## src/rtl/sram_req_ctrl.sv

```systemverilog
// Request/response front end for a single-port SRAM with one-cycle registered read latency.
// Read data bypasses straight to the response port or lands in a 2-entry skid FIFO.
module sram_req_ctrl #(
  parameter int WIDTH    = 32,
  parameter int LG_DEPTH = 6,
  parameter int BYTESIZE = 8
) (
  input  logic                        clk,
  input  logic                        reset,
  input  logic                        req_valid,
  output logic                        req_ready,
  input  logic                        req_rw,
  input  logic [LG_DEPTH-1:0]         req_addr,
  input  logic [WIDTH/BYTESIZE-1:0]   req_bm,
  input  logic [WIDTH-1:0]            req_wdata,
  output logic                        resp_valid,
  input  logic                        resp_ready,
  output logic [WIDTH-1:0]            resp_rdata,
  output logic [LG_DEPTH-1:0]         sram_a,
  output logic [WIDTH/BYTESIZE-1:0]   sram_bm,
  output logic                        sram_web,
  output logic                        sram_csb,
  output logic                        sram_oeb,
  output logic [WIDTH-1:0]            sram_i,
  input  logic [WIDTH-1:0]            sram_o
);

  logic             r_pend;
  logic [1:0]       r_count;
  logic             r_head;
  logic             r_tail;
  logic [WIDTH-1:0] r_fifo [2];

  logic       w_accept;
  logic       w_push;
  logic       w_pop;
  logic [1:0] w_occ;

  // Handshakes, SRAM drive and response selection
  always_comb begin
    w_occ      = r_count + {1'b0, r_pend};
    // Occupancy counts the read in flight so a response always has a slot waiting.
    req_ready  = !reset && (w_occ < 2'd2);
    w_accept   = req_valid && req_ready;
    resp_valid = !reset && ((r_count != 2'd0) || r_pend);
    resp_rdata = (r_count != 2'd0) ? r_fifo[r_head] : sram_o;
    w_pop      = resp_ready && (r_count != 2'd0);
    w_push     = r_pend && !((r_count == 2'd0) && resp_ready);
    sram_csb   = !w_accept;
    sram_web   = !(w_accept && req_rw);
    sram_a     = req_addr;
    sram_bm    = req_bm;
    sram_i     = req_wdata;
    sram_oeb   = 1'b0;
  end

  // Pending-read flag, FIFO pointers and occupancy
  always_ff @(posedge clk or posedge reset) begin
    if (reset) begin
      r_pend  <= 1'b0;
      r_count <= 2'd0;
      r_head  <= 1'b0;
      r_tail  <= 1'b0;
    end else begin
      r_pend <= w_accept && !req_rw;
      if (w_push) r_tail <= !r_tail;
      if (w_pop)  r_head <= !r_head;
      case ({w_push, w_pop})
        2'b10:   r_count <= r_count + 2'd1;
        2'b01:   r_count <= r_count - 2'd1;
        default: r_count <= r_count;
      endcase
    end
  end

  // FIFO storage captures SRAM read data that was not consumed on arrival
  always_ff @(posedge clk) begin
    if (w_push) r_fifo[r_tail] <= sram_o;
  end

  sram_req_ctrl_chk u_chk (
    .clk    (clk),
    .reset  (reset),
    .i_push (w_push),
    .i_count(r_count),
    .i_pend (r_pend)
  );

endmodule

// Occupancy checks for sram_req_ctrl.
module sram_req_ctrl_chk (
  input logic       clk,
  input logic       reset,
  input logic       i_push,
  input logic [1:0] i_count,
  input logic       i_pend
);

  a_no_push_when_full: assert property (@(posedge clk) disable iff (reset)
    !(i_push && (i_count == 2'd2)));

  a_occupancy_bound: assert property (@(posedge clk) disable iff (reset)
    (({1'b0, i_count} + {2'b00, i_pend}) <= 3'd2));

endmodule
```

## config.mk

```make
export PLATFORM = ihp-sg13g2
export DESIGN_NAME = sram_req_ctrl
export DESIGN_NICKNAME = d
export VERILOG_FILES = /design/src/rtl/sram_req_ctrl.sv
export SDC_FILE = /design/constraint.sdc
export NUM_CORES = 1
export LEC_CHECK = 0
export ABC_CLOCK_PERIOD_IN_PS = 940
export BUFFER_PORTS_ARGS = -buffer_cell sg13g2_buf_2
export CORE_MARGIN = 25
export CORE_UTILIZATION = 45
export CTS_CLUSTER_DIAMETER = 150
export DETAILED_ROUTE_END_ITERATION = 8
export GPL_TIMING_DRIVEN = 0
export HOLD_SLACK_MARGIN = 0.06
export PLACE_DENSITY = 0.78
export SETUP_SLACK_MARGIN = 0.4
export SYNTH_ARGS = -nofsm -noshare
export SYNTH_HDL_FRONTEND = slang
export SYNTH_SLANG_ARGS = --single-unit
```

## constraint.sdc

```tcl
create_clock -name clk -period 0.94 [get_ports clk]
set_input_delay 0.141 -clock clk [delete_from_list [all_inputs] [get_ports clk]]
set_output_delay 0.141 -clock clk [all_outputs]
set_load 0.01 [all_outputs]
```

==> impl_metrics.toml <==
[logic_synthesis]
seq_area_frac_synth_pct = 52.45
yosysTopAreaCellShare_pct = 52.45
ys_types = 24
synth_simple_gate_area_share_pct = 10.19
synth.cell_area_sq_um = 6445
synth_area_leaders = "dfrbpq_1, mux2_1, buf_1, a21oi_1, nor2b_1"
syn_inst = 357
synth_xor_area_share_pct = 0.6757
synth_warnings = 1
synthTopCellsByCount = "dfrbpq_1, mux2_1, buf_1"
synth_seq_cells = 69
synth-compound-area-share_pct = 10.53
yosysMostFrequentCell = "dfrbpq_1"
synth_flop_cell = "dfrbpq_1"
synth_comb_area_leader = "multiplexers"
synth_top_area_cell = "dfrbpq_1"
synthMuxAreaShare_pct = 18.02
synth.avg_cell_area_sq_um = 18.05

[outcome]
status = "finished, violations left"
violations = "max-fanout violations, negative setup slack"

[cts]
cts_max_level = 4
clk_latency_ns = 0.33
root_buffer = "buf_4"
numCtsBuffers = 17
clock_path_buffers = 2
clk_pin_slew_ns = 0.04
cts_tree = "built"
clock_sinks = 69

[layout]
fill_cells = 614
antennaDiodeCount = 0
areaGrowthSynthToFinish_pct = 57.01
regArea_sq_um = 3386
drive_above_1_share_pct = 32.44
multi_input_area_sq_um = 2615
fin_nets = 702
fin_util_pct = 72.54

[sta]
period_needed_ns = 1.347
drv_fanout = 1
fmax_mhz = 742.2
finalSetupViolations = 100
slew_headroom_pct = 92.50
fin_skew_ns = 0.006884
drv_slew = 0
setup_tns_ns = -25.24
layout_setup_ws_ns = -0.4074
finalHoldViolCount = 0
fin_crit_sh_pct = 143.3
rsz0062_at_grt = "yes"
tightest_slew_ns = 0.1881

[power]
leakage_uw = 0.3391
swShare_pct = 25.54
p_per_area_nw_per_um2 = 1408
clkPwrFrac_pct = 15.5
combPwrFrac_pct = 39.4
p_int_uw = 10610
switching_power_uw = 3639
peakVddDrop_uv = 18720
seqPwrFrac_pct = 45.1

[worst_setup_path]
start_kind = "flip-flop"
reg2reg_from = "r_count[1]$_DFFE_PP0P_"
worstPathArrival_ns = 1.21
critPathMaxFanout = 8
criticalPathCategory = "reg -> out"
end_kind = "output pin"
crit_start = "r_count[1]$_DFFE_PP0P_"
critical_path_required_ns = 0.80

[global_route]
grt_max_degree = 17
grt_usage_pct = 8.434
antenna_found_initial = 0
grt_overflow_total = 0
grt_pass1_wl_um = 26220
grt_pass1_vias = 3557

[drt]
num_vias = 3231
routed_wl_um = 17900
route.metal3.wl_um = 7350
post_drt_wl_per_cell_um = 28.20
firstDrtPassIters = 4
postRouteAntennaNets = 0
drc = 0
wl_metal2_um = 10050
first_iter_violations = 128
metal4_wirelength_um = 507
via_per_inst = 5.088

[placed_design]
dp_slack_ns = -0.5303
dp_hpwl_um = 13420
gp_congestion = 0.6424
numPortBuffers = 113

[worst_hold_path]
min_path_type = "in -> reg"
min_from = "reset"

[floorplan]
num_tap_cells = 0
start_util_pct = 46.20
pin_count = 158
die_y_um = 169.7
core_region_area_sq_um = 13950
rows = 31
dieArea_sq_um = 28790
die_x_um = 169.7

[flow_run]
max_cap_violations = 0
-- worst paths after layout --
check / to / slack (ns) / cells past startpoint
worst max-delay path: resp_rdata[1] / -0.41 / 7
worst min-delay path: r_pend$_DFF_PP0_ / 0.08 / 4
worst max register to register: r_fifo[1][2]$_DFFE_PP_ / -0.23 / 9
worst min register to register: r_fifo[0][31]$_DFFE_PP_ / 0.32 / 1
max in group asynchronous: r_count[1]$_DFFE_PP0P_ / 0.78 / 2
min in group asynchronous: r_pend$_DFF_PP0_ / 0.13 / 2
-- timing repair --
action | 4_1_cts | 5_1_grt
endpoints found under the hold margin | 65 | 1
setup endpoints to repair | 105 | 105
gates resized for setup | 96 | 17
pin swaps | 28 | 12
hold buffers | 33 | 1
setup buffers | 13 | 4
-- cells by family after synthesis --
| logic type | Yosys count |
|---|---|
| multiplexers | 64 |
| other | 2 |
| buffers and inverters | 67 |
| flip-flops | 69 |
| AND/OR/NAND/NOR | 79 |
| AO/OA/AOI/OAI | 73 |
| XOR/XNOR | 3 |
-- registers in the layout, indices dropped and copies added, names as in the netlist --
| name | count |
|---|---|
| r_fifo | 64 |
| r_pend | 1 |
| r_head | 1 |
| r_count | 2 |
| r_tail | 1 |
-- power by group through the flow --
stage | combinational [uW] | clock (uW) | sequential, uW
4_1_cts | 5420 | 2250 | 6420
6_report | 5610 | 2210 | 6420
3_5_place_dp | 4060 | 0 | 6450
3_3_place_gp | 3820 | 0 | 6360
2_1_floorplan | 2610 | 0 | 6260
5_1_grt | 6070 | 2400 | 6530
-- cells in the final DEF, fill, tap and decap left out, types with 30 or more instances in the layout --
cell / count
a21oi_1: 33
buf_1: 53
buf_2: 121
buf_8: 55
dfrbpq_1: 66
dlygate4sd3_1: 34
mux2_1: 64
nor2b_1: 30
o21ai_1: 33
tiehi: 64
-- critical path: stages (launching register included) --
cell and delay [ns]:
dfrbpq_1 0.19, buf_8 0.08, nor2_2 0.03, buf_2 0.11
buf_8 0.09, buf_8 0.08, o21ai_1 0.16, buf_2 0.14
-- area by class of cell --
class	count	area share, %
Buffer	65	7.818
Clock buffer	20	4.088
Clock inverter	11	0.5917
Inverter	2	0.1076
Multi-Input combinational cell	219	25.84
Sequential cell	69	33.46
Tie cell	65	4.662
Timing Repair Buffer	184	23.44
-- per-stage QoR --
step           power (uW)  area [sq um]  hold WS [ns]  cells
2_1_floorplan        8877          7013        0.2578    420
3_3_place_gp        10180          8038        0.2761    533
3_5_place_dp        10510          8183        0.2871    553
4_1_cts             14090          9974       0.01066    630
5_1_grt             14990         10120       0.06751    635
6_report            14250         10120       0.08228    635
-- routing by layer --
metal	track usage (%)	part of all wire [%]	vias up
Metal1	-	-	1710
Metal2	21.82	56	1459
Metal3	12.63	41	62
Metal4	0.3608	2.8	0
Metal5	0	0	-
Note: power is estimated with default switching activity, not from simulation.
